--- config.mk ---
export PLATFORM = ihp-sg13g2
export DESIGN_NAME = relogio_ctrl
export DESIGN_NICKNAME = d
export VERILOG_FILES = /design/src/rtl/relogio_pkg.sv /design/src/rtl/relogio_ctrl_btn_edge.sv /design/src/rtl/relogio_ctrl.sv
export SDC_FILE = /design/constraint.sdc
export NUM_CORES = 1
export LEC_CHECK = 0
export BUFFER_PORTS_ARGS = -buffer_cell sg13g2_buf_2
export CORE_MARGIN = 17
export CORE_UTILIZATION = 55
export DETAILED_ROUTE_END_ITERATION = 10
export PLACE_DENSITY = 0.75
export SETUP_SLACK_MARGIN = 0.5
export SYNTH_ARGS = -nofsm -noshare
export SYNTH_HDL_FRONTEND = slang
export SYNTH_SLANG_ARGS = --single-unit
--- constraint.sdc ---
create_clock -name clk_i -period 2.4 [get_ports clk_i]
set_input_delay 0.24 -clock clk_i [delete_from_list [all_inputs] [get_ports clk_i]]
set_output_delay 0.24 -clock clk_i [all_outputs]
set_load 0.01 [all_outputs]
--- src/rtl/relogio_pkg.sv ---
// Shared types and limits for the clock controller and its time counters.
package relogio_pkg;

    typedef enum logic [1:0] {
        MODE_RUN      = 2'b00,
        MODE_SET_HOUR = 2'b01,
        MODE_SET_MIN  = 2'b10
    } mode_t;

    localparam int SEC_MAX  = 59;
    localparam int MIN_MAX  = 59;
    localparam int HOUR_MAX = 23;

endpackage

--- src/rtl/relogio_ctrl_btn_edge.sv ---
// Rising-edge detector for a debounced button level; one pulse per press.
module btn_edge (
    input  logic clk,
    input  logic rst,
    input  logic level,
    output logic rise
);

    logic prev_reg;

    always_ff @(posedge clk or posedge rst) begin
        if (rst) begin
            prev_reg <= 1'b0;
        end else begin
            prev_reg <= level;
        end
    end

    assign rise = level & ~prev_reg;

endmodule

--- src/rtl/relogio_ctrl.sv ---
// Clock sequencing controller: 1 Hz prescaler, seconds counter, minute/hour
// increment pulses and the RUN -> SET_HOUR -> SET_MIN time-setting FSM.
module relogio_ctrl
    import relogio_pkg::*;
#(
    parameter int CLK_HZ    = 100_000_000,
    parameter int BLINK_DIV = 4
) (
    input  logic       clk_i,
    input  logic       rst_i,
    input  logic       mode_i,
    input  logic       inc_i,
    input  logic       min_max_i,
    output logic [5:0] sec_o,
    output logic       min_inc_o,
    output logic       hour_inc_o,
    output logic [1:0] mode_o,
    output logic       blink_o
);

    localparam int PW           = (CLK_HZ > 1) ? $clog2(CLK_HZ) : 1;
    localparam int BLINK_PERIOD = CLK_HZ / BLINK_DIV;
    localparam int BW           = (BLINK_PERIOD > 1) ? $clog2(BLINK_PERIOD) : 1;
    localparam logic [PW-1:0] PRESC_LAST = PW'(CLK_HZ - 1);
    localparam logic [BW-1:0] BLINK_LAST = BW'(BLINK_PERIOD - 1);
    localparam logic [5:0]    SEC_LAST   = 6'(SEC_MAX);

    logic [1:0] btn_level;
    logic [1:0] btn_rise;
    logic       mode_rise;
    logic       inc_rise;

    assign btn_level = {inc_i, mode_i};

    genvar gi;
    generate
        for (gi = 0; gi < 2; gi++) begin : g_btn
            btn_edge u_btn_edge (
                .clk   (clk_i),
                .rst   (rst_i),
                .level (btn_level[gi]),
                .rise  (btn_rise[gi])
            );
        end
    endgenerate

    assign mode_rise = btn_rise[0];
    assign inc_rise  = btn_rise[1];

    mode_t         mode_reg, mode_next;
    logic [PW-1:0] presc_reg, presc_next;
    logic [BW-1:0] blink_cnt_reg, blink_cnt_next;
    logic [5:0]    sec_reg, sec_next;
    logic          min_inc_reg, min_inc_next;
    logic          hour_inc_reg, hour_inc_next;
    logic          blink_reg, blink_next;
    logic          tick;
    logic          blink_tick;

    assign tick       = (presc_reg == PRESC_LAST);
    assign blink_tick = (blink_cnt_reg == BLINK_LAST);

    always_ff @(posedge clk_i or posedge rst_i) begin
        if (rst_i) begin
            mode_reg      <= MODE_RUN;
            presc_reg     <= '0;
            blink_cnt_reg <= '0;
            sec_reg       <= '0;
            min_inc_reg   <= 1'b0;
            hour_inc_reg  <= 1'b0;
            blink_reg     <= 1'b0;
        end else begin
            mode_reg      <= mode_next;
            presc_reg     <= presc_next;
            blink_cnt_reg <= blink_cnt_next;
            sec_reg       <= sec_next;
            min_inc_reg   <= min_inc_next;
            hour_inc_reg  <= hour_inc_next;
            blink_reg     <= blink_next;
        end
    end

    always_comb begin
        mode_next      = mode_reg;
        presc_next     = tick ? '0 : presc_reg + 1'b1;
        sec_next       = sec_reg;
        min_inc_next   = 1'b0;
        hour_inc_next  = 1'b0;
        blink_cnt_next = '0;
        blink_next     = 1'b0;

        // Blink phase runs on its own counter so SET_HOUR -> SET_MIN keeps the rhythm.
        if (mode_reg != MODE_RUN) begin
            blink_cnt_next = blink_tick ? '0 : blink_cnt_reg + 1'b1;
            blink_next     = blink_tick ? ~blink_reg : blink_reg;
        end

        case (mode_reg)
            MODE_RUN: begin
                if (mode_rise) begin
                    mode_next      = MODE_SET_HOUR;
                    sec_next       = '0;
                    presc_next     = '0;
                    blink_next     = 1'b1;
                    blink_cnt_next = '0;
                end else if (tick) begin
                    if (sec_reg == SEC_LAST) begin
                        sec_next      = '0;
                        min_inc_next  = 1'b1;
                        hour_inc_next = min_max_i;
                    end else begin
                        sec_next = sec_reg + 6'd1;
                    end
                end
            end
            MODE_SET_HOUR: begin
                if (mode_rise) begin
                    mode_next = MODE_SET_MIN;
                end else if (inc_rise) begin
                    hour_inc_next = 1'b1;
                end
            end
            MODE_SET_MIN: begin
                if (mode_rise) begin
                    // Restarting the prescaler puts the first tick CLK_HZ cycles after the edge.
                    mode_next  = MODE_RUN;
                    presc_next = '0;
                    blink_next = 1'b0;
                end else if (inc_rise) begin
                    min_inc_next = 1'b1;
                end
            end
            default: begin
                mode_next = MODE_RUN;
            end
        endcase
    end

    assign sec_o      = sec_reg;
    assign min_inc_o  = min_inc_reg;
    assign hour_inc_o = hour_inc_reg;
    assign mode_o     = mode_reg;
    assign blink_o    = blink_reg;

endmodule

--- ihp-sg13g2_excerpts/config.mk ---
# Some lines of ihp-sg13g2/config.mk
# The design's config.mk overrides what is set with ?=.
export DONT_USE_CELLS += \
sg13g2_lgcp_1 \
sg13g2_sighold \
sg13g2_slgcp_1 \
sg13g2_dfrbp_2
export MIN_ROUTING_LAYER    ?= Metal2
export MAX_ROUTING_LAYER    ?= Metal5
--- ihp-sg13g2_excerpts/tech.lef ---
# Some lines of ihp-sg13g2/lef/sg13g2_tech.lef
LAYER Metal2
  TYPE ROUTING ;
  DIRECTION VERTICAL ;
  PITCH 0.48 ;
  WIDTH 0.20 ;
END Metal2
LAYER Metal3
  TYPE ROUTING ;
  DIRECTION HORIZONTAL ;
  PITCH 0.42 ;
  WIDTH 0.20 ;
END Metal3
LAYER Metal4
  TYPE ROUTING ;
  DIRECTION VERTICAL ;
  PITCH 0.48 ;
  WIDTH 0.20 ;
END Metal4
LAYER Metal5
  TYPE ROUTING ;
  DIRECTION HORIZONTAL ;
  PITCH 0.42 ;
  WIDTH 0.20 ;
END Metal5
# Some lines of ihp-sg13g2/lef/sg13g2_stdcell.lef
SITE CoreSite
  CLASS CORE ;
  SIZE 0.48 BY 3.78 ;
END CoreSite
--- ihp-sg13g2_excerpts/setRC.tcl ---
# Some lines of ihp-sg13g2/setRC.tcl
# kohm/um and pF/um, for estimates until the routed wires are extracted.
set_layer_rc -layer Metal2 -resistance 2.53519E-03 -capacitance 1.69121E-04
set_layer_rc -layer Metal3 -resistance 1.54329E-03 -capacitance 1.82832E-04
set_layer_rc -layer Metal4 -resistance 6.31424E-04 -capacitance 1.66454E-04
set_layer_rc -layer Metal5 -resistance 6.84051E-04 -capacitance 8.57431E-05
set_wire_rc -signal -resistance 2.07259E-03 -capacitance 1.73072E-04
set_wire_rc -clock -resistance 2.48603E-03 -capacitance 1.44812E-04
--- ihp-sg13g2_excerpts/cells.lib ---
/* Parts of the Liberty data used for synthesis and timing (excerpt, values as in the source).
   Cells: for some kinds of gate, the type with the most instances after synthesis of run 1. Some
   cells of the worst setup path after synthesis of run 1 are included. Delay tables are given for
   some arcs of that path, cut to the rows and columns near its slews and loads. Where several
   tables fit an arc's edges, the slowest sets its delay; tables that set no delay on this path are
   left out. The other tables are samples, cut to their first index points. Everything else is left
   out. */
/* ihp-sg13g2/lib/sg13g2_stdcell_typ_1p20V_25C.lib */
library (sg13g2_stdcell_typ_1p20V_25C) {
  delay_model : table_lookup;
  capacitive_load_unit (1,pf);
  leakage_power_unit : "1pW";
  time_unit : "1ns";
  voltage_unit : "1V";
  nom_temperature : 25;
  nom_voltage : 1.2;
  operating_conditions (sg13g2_stdcell_typ_1p20V_25C) {
    process : 1;
    temperature : 25;
    voltage : 1.2;
  }
  power_lut_template (POWER_7x7ds1) {
    variable_1 : input_transition_time;
    variable_2 : total_output_net_capacitance;
  }
  lu_table_template (TIMING_DELAY_7x7ds1) {
    variable_1 : input_net_transition;
    variable_2 : total_output_net_capacitance;
  }
  power_lut_template (passive_POWER_7x1ds1) {
    variable_1 : input_transition_time;
  }
  cell (sg13g2_dfrbpq_1) {
    area : 48.9888;
    cell_leakage_power : 510.516;
    pin (Q) {
      direction : "output";
      function : "IQ";
      timing () {
        related_pin : "CLK";
        timing_sense : non_unate;
        timing_type : rising_edge;
        cell_rise (TIMING_DELAY_7x7ds1) {
          index_1 ("0.0186, 0.0966, 0.174");
          index_2 ("0.001, 0.0234");
          values ( \
            "0.156312, 0.221556", \
            "0.193883, 0.259702", \
            "0.219552, 0.28525" \
          );
        }
      }
    }
    pin (CLK) {
      direction : "input";
      capacitance : 0.00276968;
      internal_power () {
        rise_power (passive_POWER_7x1ds1) {
          index_1 ("0.0186, 0.0966, 0.174");
          values ( \
            "0.0110468, 0.0106605, 0.0106869" \
          );
        }
      }
    }
    pin (D) {
      direction : "input";
      capacitance : 0.00141962;
    }
    pin (RESET_B) {
      direction : "input";
      capacitance : 0.00508666;
    }
    ff (IQ,IQN) {
      clear : "RESET_B'";
      clocked_on : "CLK";
      next_state : "D";
    }
  }
  cell (sg13g2_mux2_1) {
    area : 18.144;
    pin (X) {
      direction : "output";
      function : "(!S*A0)+(S*A1)";
      timing () {
        related_pin : "S";
        timing_sense : negative_unate;
        timing_type : combinational;
        when : "(A0 * !A1)";
        cell_fall (TIMING_DELAY_7x7ds1) {
          index_1 ("0.0186, 0.0966");
          index_2 ("0.001, 0.0234");
          values ( \
            "0.138607, 0.204684", \
            "0.171992, 0.237997" \
          );
        }
      }
    }
    pin (A0) {
      direction : "input";
      capacitance : 0.00278055;
    }
    pin (A1) {
      direction : "input";
      capacitance : 0.00288461;
    }
    pin (S) {
      direction : "input";
      capacitance : 0.00505031;
    }
  }
  cell (sg13g2_nand3_1) {
    area : 9.072;
    pin (Y) {
      direction : "output";
      function : "!(A*B*C)";
      timing () {
        related_pin : "B";
        timing_sense : negative_unate;
        timing_type : combinational;
        cell_fall (TIMING_DELAY_7x7ds1) {
          index_1 ("0.0966, 0.174, 0.3294");
          index_2 ("0.001, 0.0234");
          values ( \
            "0.0793009, 0.223065", \
            "0.0964369, 0.254611", \
            "0.119542, 0.308527" \
          );
        }
      }
    }
    pin (A) {
      direction : "input";
      capacitance : 0.00287977;
    }
    pin (B) {
      direction : "input";
      capacitance : 0.00300949;
    }
    pin (C) {
      direction : "input";
      capacitance : 0.00297917;
    }
  }
  cell (sg13g2_nand4_1) {
    area : 10.8864;
    pin (Y) {
      direction : "output";
      function : "!(A*B*C*D)";
      timing () {
        related_pin : "A";
        timing_sense : negative_unate;
        timing_type : combinational;
        cell_fall (TIMING_DELAY_7x7ds1) {
          index_1 ("0.0186, 0.0966");
          index_2 ("0.001, 0.0234");
          values ( \
            "0.0571422, 0.23621", \
            "0.0832838, 0.269501" \
          );
        }
      }
    }
    pin (A) {
      direction : "input";
      capacitance : 0.00287103;
    }
    pin (B) {
      direction : "input";
      capacitance : 0.00301034;
    }
    pin (C) {
      direction : "input";
      capacitance : 0.00302907;
    }
    pin (D) {
      direction : "input";
      capacitance : 0.00299934;
    }
  }
  cell (sg13g2_nor2_1) {
    area : 7.2576;
    cell_leakage_power : 82.9235;
    pin (Y) {
      direction : "output";
      function : "!(A+B)";
      internal_power () {
        related_pin : "B";
        rise_power (POWER_7x7ds1) {
          index_1 ("0.0186, 0.0966");
          index_2 ("0.001, 0.0234, 0.039");
          values ( \
            "0.00214703, 0.00254861, 0.00255102", \
            "0.00206685, 0.00230515, 0.00233929" \
          );
        }
      }
    }
    pin (A) {
      direction : "input";
      capacitance : 0.00304068;
    }
    pin (B) {
      direction : "input";
      capacitance : 0.00291906;
    }
  }
  cell (sg13g2_nor3_2) {
    area : 16.3296;
    pin (Y) {
      direction : "output";
      function : "!(A+B+C)";
      timing () {
        related_pin : "C";
        timing_sense : negative_unate;
        timing_type : combinational;
        cell_rise (TIMING_DELAY_7x7ds1) {
          index_1 ("0.0966, 0.174");
          index_2 ("0.001, 0.0468");
          values ( \
            "0.0695274, 0.282839", \
            "0.0837911, 0.313448" \
          );
        }
      }
    }
    pin (A) {
      direction : "input";
      capacitance : 0.00575969;
    }
    pin (B) {
      direction : "input";
      capacitance : 0.0057518;
    }
    pin (C) {
      direction : "input";
      capacitance : 0.00557185;
    }
  }
  cell (sg13g2_nor4_2) {
    area : 21.7728;
    pin (Y) {
      direction : "output";
      function : "!(A+B+C+D)";
      timing () {
        related_pin : "A";
        timing_sense : negative_unate;
        timing_type : combinational;
        cell_rise (TIMING_DELAY_7x7ds1) {
          index_1 ("0.174, 0.3294");
          index_2 ("0.001, 0.0468, 0.078");
          values ( \
            "0.153314, 0.431654, 0.616906", \
            "0.175937, 0.465974, 0.651832" \
          );
        }
      }
    }
    pin (A) {
      direction : "input";
      capacitance : 0.00575888;
    }
    pin (B) {
      direction : "input";
      capacitance : 0.00571716;
    }
    pin (C) {
      direction : "input";
      capacitance : 0.00567206;
    }
    pin (D) {
      direction : "input";
      capacitance : 0.00553397;
    }
  }
  cell (sg13g2_xor2_1) {
    area : 14.5152;
    cell_leakage_power : 184.817;
    pin (X) {
      direction : "output";
      function : "(A^B)";
    }
    pin (A) {
      direction : "input";
      capacitance : 0.00574527;
    }
    pin (B) {
      direction : "input";
      capacitance : 0.00513561;
    }
  }
}
======== Use of the excerpt's cells after synthesis of run 1 ========
instances and area
  library cell      number  area of all instances (µm²)
  nor2_1            66      479.0
  dfrbpq_1          65      3,184.3
  xor2_1            30      435.5
  nand4_1           27      293.9
  nand3_1           18      163.3
  nor4_2            3       65.3
  mux2_1            1       18.1
  nor3_2            1       16.3
  other types (19)  135     1,335.4
  total             346     5,991.1

======== Slew, load and delay along the worst setup path after synthesis of run 1 ========
Ideal clock, no wire load.
start of the path
  path type ............................... reg2reg
  launch clock arrival .................... 0.0000 ns
arc by arc
  library cell  timing arc  edges         input slew (ns)  fanout  output load (pF)  cell delay (ns)  output arrival (ns)
  dfrbpq_1      CLK to Q    rise to rise  0.0000           6       0.0198            0.2019           0.2019
  nand4_1       A to Y      rise to fall  0.0892           4       0.0176            0.2182           0.4201
  nor4_2        A to Y      fall to rise  0.2266           9       0.0280            0.3276           0.7477
  nand3_1       B to Y      rise to fall  0.2968           2       0.0104            0.1918           0.9394
  nor3_2        C to Y      fall to rise  0.1420           1       0.0051            0.0978           1.0373
  mux2_1        S to X      rise to fall  0.0918           1       0.0014            0.1712           1.2085
end of the path
  data arrival time ....................... 1.2085 ns
  required time ........................... 2.2781 ns
  setup slack ............................. 1.0696 ns

==> metrics, run 1 <==
clock buffer count from CTS=17; GPL Wtd Cong=around 0.45; fin area=~6700 sq um; Hold Path Class=primary input to register; via count=between 2000 and 3000; CP max FO=6; shortest period the worst path allows=around 1.7 ns; Netlist Area Pre-Place=about 6000 sq um; Vias/cell=approximately 6.3; worst skew pair latency=0.33 ns; Total GRT Usage=a little over 7%; die height=around 140 microns; Data arrival, critical path=1.91 ns; tapcell count=0; Routed WL=9260 microns; sequential area share after synthesis=between 50% and 60%; Ports=16; global-route wire length before repair=about 16000 microns; CP Class=register to register; VDD IR-drop max=between 3 and 4 mV; vias in the first global route=around 2600; CTS resizes=0; wire per inst=about 23 microns; Reg-to-Reg Start=blink_cnt_reg[0]$_DFF_PP0_; Final nets=400; dpl cell area=between 6000 and 7000 sq um; number of port buffers=15; clk_skew=approximately 0.0037 ns; post-route ant nets=0; Worst-path clk slew=about 0.030 ns; pre-CTS WS=just under 0.8 ns; Setup crit end=blink_cnt_reg[15]$_DFF_PP0_; Most Used Layer, Global Route=Metal2; Std-Cell Rows=27; Metal2 Track Usage GR=about a fifth; Setup WS post-layout=about 0.70 ns; Hold-fix buffers, CTS=2; total grt overflow=0; max reg flops=27; ratio of cells with drive above 1 in the final layout=9.07%; Gate Count Post-Synth=~350; failing checks=max-fanout violations; Metal3 wire length=4000 microns; H-tree depth=4; DIE WIDTH=around 140 microns; critical path launch point=blink_cnt_reg[0]$_DFF_PP0_; status=finished, violations left; largest net degree at the start of global routing=17; Ys Warns=1; initial antenna violation count=0; core box area=roughly 11000 sq um; period utilization=a little over 70%; CTS Sinks=65; RSZ-0062 raised after global routing=no; Worst setup SP type=register; area growth from synthesis to layout=12.3%; Worst setup EP type=register; reg2reg setup slack=around 0.7 ns; FF-to-FF path depth=5; n_diodes=0; final instance count without filler cells=408; GR Util Metal4=less than 1%; CTS Root Cell=buf_4; postcts setup bufs=0; MaxCap Viol Count=0; DRT iter0 DRCs=between 150 and 200; CTS tree=built; post-synth net total=between 300 and 400; setup tns final=0 ns; Metal4 routed WL=around 240 microns; DRC Markers=0; Critical R2R Capture=blink_cnt_reg[15]$_DFF_PP0_; Slew HR=80.1%; Pwr Density=between 400 and 500 nW/um^2; CP required=between 2 and 3 ns; Util after Layout=about 64%; DP HPWL=about 6600 microns; syn avg cell area=approximately 17 sq um; routing usage on Metal3=10.5%; HP Start=min_max_i; Fmax=between 0.5 and 0.6 GHz; Setup Viol. Count Final=0; wl on Metal2=roughly 5000 microns; LEAKAGE=271 nW; Slew Viols, Final=0; Yosys cell types=27; total die area=approximately 19000 sq um; 1st-pass router iterations=4; number of synthesized register bits=between 60 and 70; max-fanout violation count=1; CTS Buffer Depth=2; Slew @ Worst Pin=roughly 0.5 ns; Starting Density=roughly 57%; Hold Vio Cnt, Final=0; DP Cell Count=374
metrics by stage:
step	power, mW	hold slack, ns
6_report	2.73	0.112
5_1_grt	2.84	0.0982
4_1_cts	2.75	0.101
3_5_place_dp	1.90	0.274
3_3_place_gp	1.89	0.273
2_1_floorplan	1.81	0.272
synth_stat cells:
master | count | area (sq um)
a21o_1 | 2 | 25.4
a21oi_1 | 8 | 72.6
and2_1 | 10 | 90.7
and3_1 | 3 | 38.1
and4_1 | 10 | 145
buf_1 | 8 | 58.1
buf_2 | 1 | 9.07
dfrbpq_1 | 65 | 3180
inv_1 | 13 | 70.8
mux2_1 | 1 | 18.1
nand2_1 | 19 | 138
nand2b_1 | 6 | 54.4
nand3_1 | 18 | 163
nand3b_1 | 2 | 25.4
nand4_1 | 27 | 294
nor2_1 | 66 | 479
nor2b_1 | 6 | 54.4
nor3_1 | 7 | 63.5
nor3_2 | 1 | 16.3
nor4_1 | 5 | 54.4
nor4_2 | 3 | 65.3
o21ai_1 | 11 | 99.8
or2_1 | 2 | 18.1
or3_1 | 1 | 12.7
or4_1 | 2 | 29.0
xnor2_1 | 19 | 276
xor2_1 | 30 | 435
worst min-delay path by stage:
| stage | depth (start not counted) | to | slack (ns) |
|---|---|---|---|
| floorplan | 0 | g_btn[0].u_btn_edge.prev_reg$_DFF_PP0_ | 0.27 |
| global placement | 1 | mode_o[0]$_DFFE_PP0P_ | 0.27 |
| detailed placement | 1 | mode_o[0]$_DFFE_PP0P_ | 0.27 |
| CTS | 3 | hour_inc_o$_DFF_PP0_ | 0.10 |
| global route | 3 | hour_inc_o$_DFF_PP0_ | 0.1 |
| finish | 3 | hour_inc_o$_DFF_PP0_ | 0.11 |
power breakdown:
part           switching, mW  internal [mW]
clock network          0.319          0.520
registers             0.0540           1.58
logic                  0.158         0.0938
total                  0.530           2.20
per-layer routing:
| metal | vias to the layer above | share of wire, % |
|---|---|---|
| Metal1 | 1355 | - |
| Metal2 | 1187 | 54 |
| Metal3 | 41 | 43 |
| Metal4 | 0 | 2.6 |
| Metal5 | - | 0 |
critical path: stages (launching register included):
cell and delay (ns):
dfrbpq_1 0.23, nand4_1 0.37, nor4_1 0.52, nand2_1 0.21
or3_1 0.18, a21oi_1 0.07
placed cells by master, fill, tap and decap left out, types with 3 or more instances in the layout:
cell / count
a21oi_1: 8
and2_1: 10
and3_1: 3
and4_1: 10
buf_1: 21
buf_2: 16
buf_8: 16
dfrbpq_1: 65
inv_1: 28
nand2_1: 19
nand2b_1: 6
nand3_1: 18
nand4_1: 27
nor2_1: 66
nor2b_1: 6
nor3_1: 7
nor4_1: 5
nor4_2: 3
o21ai_1: 11
xnor2_1: 19
xor2_1: 30
final cells by class:
type	instances	area [sq um]
fillers	541	3850
flip-flops and latches	65	3180
multi-input cells	259	2670
clock buffers	17	392
repair buffers	39	330
clock inverters	15	81.6
inverters	13	70.8
cell families after synthesis:
| group | after synthesis | share of synthesized area, % |
|---|---|---|
| AND/OR/NAND/NOR | 188 | 29.1 |
| buffers and inverters | 22 | 2.30 |
| XOR/XNOR | 49 | 11.9 |
| flip-flops | 65 | 53.1 |
| AO/OA/AOI/OAI | 21 | 3.30 |
| multiplexers | 1 | 0.303 |
(Power assumes the default switching activity.)
==> run 2, diff against run 1 <==
--- a/config.mk
+++ b/config.mk
@@ -5,11 +5,12 @@
 export SDC_FILE = /design/constraint.sdc
 export NUM_CORES = 1
 export LEC_CHECK = 0
+export ABC_AREA = 1
 export BUFFER_PORTS_ARGS = -buffer_cell sg13g2_buf_2
 export CORE_MARGIN = 17
 export CORE_UTILIZATION = 55
 export DETAILED_ROUTE_END_ITERATION = 10
-export PLACE_DENSITY = 0.75
+export PLACE_DENSITY = 0.76
 export SETUP_SLACK_MARGIN = 0.5
 export SYNTH_ARGS = -nofsm -noshare
 export SYNTH_HDL_FRONTEND = slang
==> constraint.sdc (replaced) <==
create_clock -name clk_i -period 1.8 [get_ports clk_i]
set_input_delay 0.18 -clock clk_i [delete_from_list [all_inputs] [get_ports clk_i]]
set_output_delay 0.18 -clock clk_i [all_outputs]
set_load 0.01 [all_outputs]
==> run 2 against run 1 <==
- the run ends with max-fanout violations, negative setup slack unresolved
- design area up 23%
- final cell count grew 43%
- critical endpoint unchanged
- area after synthesis decreased by 5.9%
- maximum frequency shrank 7.6%
- critical path depth is 8 higher
- synthesized cell count rose by 6.4%
- sequential power up 33%
==> metrics, run 2 <==
n_diodes=0; DRT iter0 DRCs=509; DRC Markers=0; FF-to-FF path depth=13; Commonest cells post-synth=dfrbpq_1, inv_1, nor2_1, nor3_1, nand2_1; Most Used Layer, Global Route=Metal2; period utilization=102%; Slew HR=around nine tenths; CTS Buffer Depth=2; Hold Path Class=primary input to register; post-synthesis xor/xnor area fraction=less than 1%; Internal Power=approximately 3.0 mW; tapcell count=0; CTS Root Cell=buf_4; MaxCap Viol Count=0; Compound-Gate Fraction of Synth Area=between 4 and 5%; routing usage on Metal3=13.1%; initial antenna violation count=0; Data arrival, critical path=2.02 ns; GR Util Metal4=under 10%; sw power=~0.78 mW; largest family of logic cells by synthesized area=simple AND/OR/NAND/NOR gates; failing checks=max-fanout violations, negative setup slack; Metal3 wire length=5910 microns; Hold Path End=hour_inc_o$_DFF_PP0_; Synth top area share=56.5%; max-fanout violation count=1; largest net degree at the start of global routing=17; DP HPWL=roughly 6400 microns; Area contributors post-synth=dfrbpq_1, nor2_1, nor3_1; clock buffer count from CTS=17; Yosys cell types=24; wl on Metal2=7470 microns; sequential area share after synthesis=56.5%; Metal4 routed WL=between 2000 and 3000 microns; HP Start=min_max_i; worst skew pair latency=~0.34 ns; post-synthesis mux area share=0%; RSZ-0062 raised after global routing=yes; Final nets=between 500 and 600; Routed WL=between 15000 and 20000 microns; CP Class=register to register; hold path depth=3; CTS Sinks=65; post-synth net total=approximately 370; combinational share of power=a little under an eighth; Slew Viols, Final=0; ratio of cells with drive above 1 in the final layout=between 30% and 40%; via count=around 3700; Hold Vio Cnt, Final=0; DIE WIDTH=around 140 microns; Slew @ Worst Pin=~0.27 ns; Critical R2R Capture=blink_cnt_reg[15]$_DFF_PP0_; post-route ant nets=0; Ports=16; simple-gate share of the synthesized area=32.7%; number of synthesized register bits=65; Pwr Density=about 460 nW/um^2; wire per inst=approximately 27 microns; clk_skew=about 0.012 ns; CTS tree=built; VDD IR-drop max=approximately 4.9 mV; CP required=~2.0 ns; Starting Density=a little under three fifths; area growth from synthesis to layout=46.9%; core box area=about 9900 sq um; most common cell after layout, fill and taps aside=buf_1; Fmax=0.542 GHz; number of port buffers=15; Std-Cell Rows=26; Gate Count Post-Synth=368; GPL Wtd Cong=between 0.4 and 0.5; total grt overflow=0; most frequent cells in the layout=buf_1, inv_1, dfrbpq_1; Netlist Area Pre-Place=~5600 sq um; Reg power frac=between 50% and 60%; top-count cell post-synth=dfrbpq_1; Ys Warns=1; 1st-pass router iterations=5; Reg-to-Reg Start=blink_cnt_reg[2]$_DFF_PP0_; fin area=between 8000 and 9000 sq um; Setup WS post-layout=-0.0436 ns; Main synth FF type=dfrbpq_1; Clock power frac=roughly 31%; CP max FO=3; LEAKAGE=180 nW; reg2reg setup slack=-0.04 ns; die height=around 140 microns; syn avg cell area=~15 sq um; Synth area leader=dfrbpq_1; status=finished, violations left; Worst setup EP type=register; H-tree depth=4; Worst-path clk slew=around 0.040 ns; dpl cell area=roughly 5900 sq um; global-route wire length before repair=~20000 microns; vias in the first global route=between 3000 and 4000; shortest period the worst path allows=1.84 ns; Total GRT Usage=under 10%; max reg flops=27; Metal2 Track Usage GR=between 20% and 30%; Vias/cell=6.28; Worst setup SP type=register; Setup Viol. Count Final=9; total die area=between 15000 and 20000 sq um; Pwr Total=roughly 3.8 mW; switching portion of total power=about a fifth
## run 2: logic make-up after synthesis
group	count (synthesis)
simple gates	211
xor+xnor	1
buf+inv	67
flops	65
compound gates	24
## run 2: what timing repair did
action	4_1_cts	5_1_grt
setup endpoints to repair	40	49
cloned	0	0
hold buffers	2	0
gates resized for setup	39	117
setup buffers	119	30
pin swaps	31	45
endpoints found under the hold margin	2	0
## run 2: cell type report
class,instances,area [sq um]
inverters,65,385
multi-input cells,236,2480
clock buffers,17,392
fillers,304,1620
clock inverters,15,81.6
repair buffers,187,1750
flip-flops and latches,65,3190
## run 2: through the flow
| stage | cells | hold slack [ns] | TNS [ns] | utilization (%) | setup slack, ns |
|---|---|---|---|---|---|
| 2_1_floorplan | 368 | 0.212 | 0 | - | 0.261 |
| 3_3_place_gp | 402 | 0.254 | 0 | 60.0 | 0.140 |
| 3_5_place_dp | 402 | 0.260 | 0 | 60.0 | 0.0663 |
| 4_1_cts | 555 | 0.0439 | 0 | 75.4 | 0.159 |
| 5_1_grt | 585 | 0.0168 | -1.63 | 83.6 | -0.124 |
| 6_report | 585 | 0.0378 | -0.180 | 83.6 | -0.0436 |
## run 2: routing by layer
layer | vias up | share of wire [%]
Metal1 | 1666 | -
Metal2 | 1678 | 47
Metal3 | 318 | 37
Metal4 | 13 | 16
Metal5 | - | 0.31
## run 2: worst max-delay path by stage
stage | to | cells after the start | slack [ns] | startpoint
4_1_cts | blink_cnt_reg[20]$_DFF_PP0_ | 9 | 0.16 | blink_cnt_reg[0]$_DFF_PP0_
6_report | blink_cnt_reg[15]$_DFF_PP0_ | 13 | -0.04 | blink_cnt_reg[2]$_DFF_PP0_
3_3_place_gp | presc_reg[24]$_DFF_PP0_ | 11 | 0.14 | presc_reg[1]$_DFF_PP0_
5_1_grt | blink_cnt_reg[15]$_DFF_PP0_ | 14 | -0.12 | blink_cnt_reg[1]$_DFF_PP0_
2_1_floorplan | presc_reg[24]$_DFF_PP0_ | 11 | 0.26 | presc_reg[1]$_DFF_PP0_
3_5_place_dp | presc_reg[21]$_DFF_PP0_ | 10 | 0.07 | presc_reg[1]$_DFF_PP0_
## run 2: power by group through the flow
stage	Combinational, mW	Clock (mW)	Sequential [mW]
after floorplan	0.154	0	2.18
after global placement	0.247	0	2.18
after detailed placement	0.253	0	2.19
after CTS	0.349	1.13	2.16
after global routing	0.476	1.22	2.17
final	0.440	1.16	2.17
## run 2: critical path, cell delays in order, from the launching register on
cell	delay (ns)
dfrbpq_2	0.19
buf_1	0.11
inv_1	0.06
nor3_2	0.12
buf_1	0.10
nand4_1	0.20
nor3_2	0.13
nand3_1	0.18
buf_1	0.11
inv_2	0.04
nand3_1	0.13
nor2_2	0.09
nor2_1	0.06
nor3_1	0.15
==> run 3, diff against run 2 <==
--- a/config.mk
+++ b/config.mk
@@ -6,7 +6,7 @@
 export NUM_CORES = 1
 export LEC_CHECK = 0
 export ABC_AREA = 1
-export BUFFER_PORTS_ARGS = -buffer_cell sg13g2_buf_2
+export BUFFER_PORTS_ARGS = -buffer_cell sg13g2_buf_4
 export CORE_MARGIN = 17
 export CORE_UTILIZATION = 55
 export DETAILED_ROUTE_END_ITERATION = 10
==> run 3 against run 2 <==
- the run still ends with max-fanout violations, negative setup slack unresolved
- die area unchanged
- clock power is essentially flat
- global-route usage is 0.31 points lower
- highest routed layer is now Metal4
- critical path type unchanged
- combinational power grew 4%
- flip-flop and latch count did not move
- clock skew fell by 0.0042 ns
- first-iteration DRC count fell by 26%
- final cell count decreased by 0.51%
- worst hold slack improved by 0.014 ns
==> metrics, run 3 (synthesis results as in run 2) <==
switching portion of total power=approximately 21%; DP HPWL=6440 microns; Setup WS post-layout=-0.0377 ns; CTS Buffer Depth=2; Starting Density=about 57%; routing usage on Metal3=around 12%; shortest period the worst path allows=around 1.8 ns; number of port buffers=15; combinational share of power=between 10 and 15%; global-route wire length before repair=19400 microns; Reg power frac=57.4%; Vias/cell=about 6.3; Util after Layout=about 83%; Slew Viols, Final=0; Pwr Density=460 nW/um^2; Clock power frac=30.5%; area growth from synthesis to layout=46.2%; Slew @ Worst Pin=0.273 ns; CP required=~2.0 ns; Worst-path clk slew=0.03 ns; CP dominant cell by count=buf_1; max-fanout violation count=1; die height=roughly 140 microns; DIE WIDTH=135 microns; GPL Wtd Cong=~0.48; max reg flops=27; Fmax=approximately 0.54 GHz; Setup Viol. Count Final=2; worst skew pair latency=0.33 ns; ratio of cells with drive above 1 in the final layout=approximately 36%; Worst setup SP type=register; period utilization=102%; Internal Power=3.01 mW; reg2reg setup slack=-0.04 ns; wire per inst=roughly 26 microns; status=finished, violations left; CP max-delay cell=dfrbpq_1; post-route ant nets=0; most common cell after layout, fill and taps aside=buf_1; RSZ-0062 raised after global routing=yes; dpl cell area=5990 sq um; Final nets=roughly 570; total die area=roughly 18000 sq um; n_diodes=0; largest net degree at the start of global routing=17; clock buffer count from CTS=17; initial antenna violation count=0; LEAKAGE=approximately 180 nW; MaxCap Viol Count=0; Fin Hold WS=0.0513 ns; Most Used Layer, Global Route=Metal2; most frequent cells in the layout=buf_1, inv_1, dfrbpq_1; Ports=16; final instance count without filler cells=582; Hold Vio Cnt, Final=0; via count=around 3600; GR Util Metal4=roughly 1.3%; setup tns final=-0.0515 ns; Pwr Total=about 3.8 mW; failing checks=max-fanout violations, negative setup slack; H-tree depth=4; 1st-pass router iterations=5; core box area=9910 sq um; Worst setup EP type=register; sw power=0.783 mW; total grt overflow=0; CP Class=register to register; Std-Cell Rows=26; DRT iter0 DRCs=about 380; DRC Markers=0; CTS Root Cell=buf_4; clk_skew=between 0.008 and 0.009 ns; vias in the first global route=between 3000 and 4000; Slew HR=between 80 and 90%; CTS Sinks=between 60 and 70; DP Cell Count=397; pre-CTS WS=around 0.023 ns; crit-path cells=nand3_1, nor2b_2, nand4_1, buf_2, nor3_2, buf_1, buf_1, buf_1, buf_1, buf_1, buf_1, buf_1, buf_1, buf_1, buf_2, nand2_2, inv_2, nor2_1, nor3_1; CP peak stage delay=around 0.19 ns; Total GRT Usage=9.49%; CP max FO=3; Metal2 Track Usage GR=between 20% and 30%; CTS tree=built; fin area=8240 sq um; tapcell count=0; Data arrival, critical path=~2.0 ns; Hold Path Class=primary input to register; Routed WL=15200 microns; VDD IR-drop max=around 5.5 mV
==> run 3: cell count changes in the layout (fill, tap and decap cells not counted), sizes merged <==
cell	before	now
buf	202	199
==> run 3: final timing paths <==
| path | start | to | cells after the start |
|---|---|---|---|
| setup / recovery | presc_reg[2]$_DFF_PP0_ | presc_reg[10]$_DFF_PP0_ | 19 |
| hold / removal | min_max_i | hour_inc_o$_DFF_PP0_ | 3 |
| setup reg to reg | presc_reg[2]$_DFF_PP0_ | presc_reg[10]$_DFF_PP0_ | 19 |
| hold reg to reg | sec_o[1]$_DFFE_PP0P_ | sec_o[1]$_DFFE_PP0P_ | 2 |
| max in group asynchronous | rst_i | presc_reg[23]$_DFF_PP0_ | 4 |
| min in group asynchronous | rst_i | blink_cnt_reg[17]$_DFF_PP0_ | 2 |
==> run 3: what timing repair did <==
action / in CTS / in global routing
gates cloned: 0 / 0
hold endpoints to repair: 2 / 0
endpoints found under the setup margin: 40 / 57
hold buffers: 2 / 0
resized for setup: 32 / 123
pin swaps: 25 / 46
setup buffers: 114 / 37
==> run 3: critical path, delay by kind of cell, from the launching register on <==
| kind | cells | cell delay [ns] |
|---|---|---|
| buffers and inverters | 12 | 0.93 |
| AND/OR/NAND/NOR | 7 | 0.59 |
| flip-flops | 1 | 0.19 |
==> run 3: layout make-up <==
type / instances / area [sq um]
multi-input combinational: 236 / 2520
clock buffer: 17 / 392
inverter: 65 / 396
clock inverter: 15 / 81.6
timing repair buffer: 184 / 1660
sequential: 65 / 3200
fill: 311 / 1660
==> run 3: power by group through the flow <==
stage	Combinational [mW]	Sequential [mW]	Clock [mW]
after global placement	0.264	2.18	0
after CTS	0.348	2.17	1.13
after detailed placement	0.271	2.19	0
after floorplan	0.154	2.18	0
after global routing	0.498	2.19	1.23
final	0.459	2.18	1.16
==> run 3: layer usage <==
| layer | part of all wire, % | vias up | wire length [microns] |
|---|---|---|---|
| Metal5 | 0 | - | 0 |
| Metal4 | 10 | 0 | 1530 |
| Metal3 | 36 | 232 | 5390 |
| Metal2 | 54 | 1752 | 8250 |
| Metal1 | - | 1656 | - |
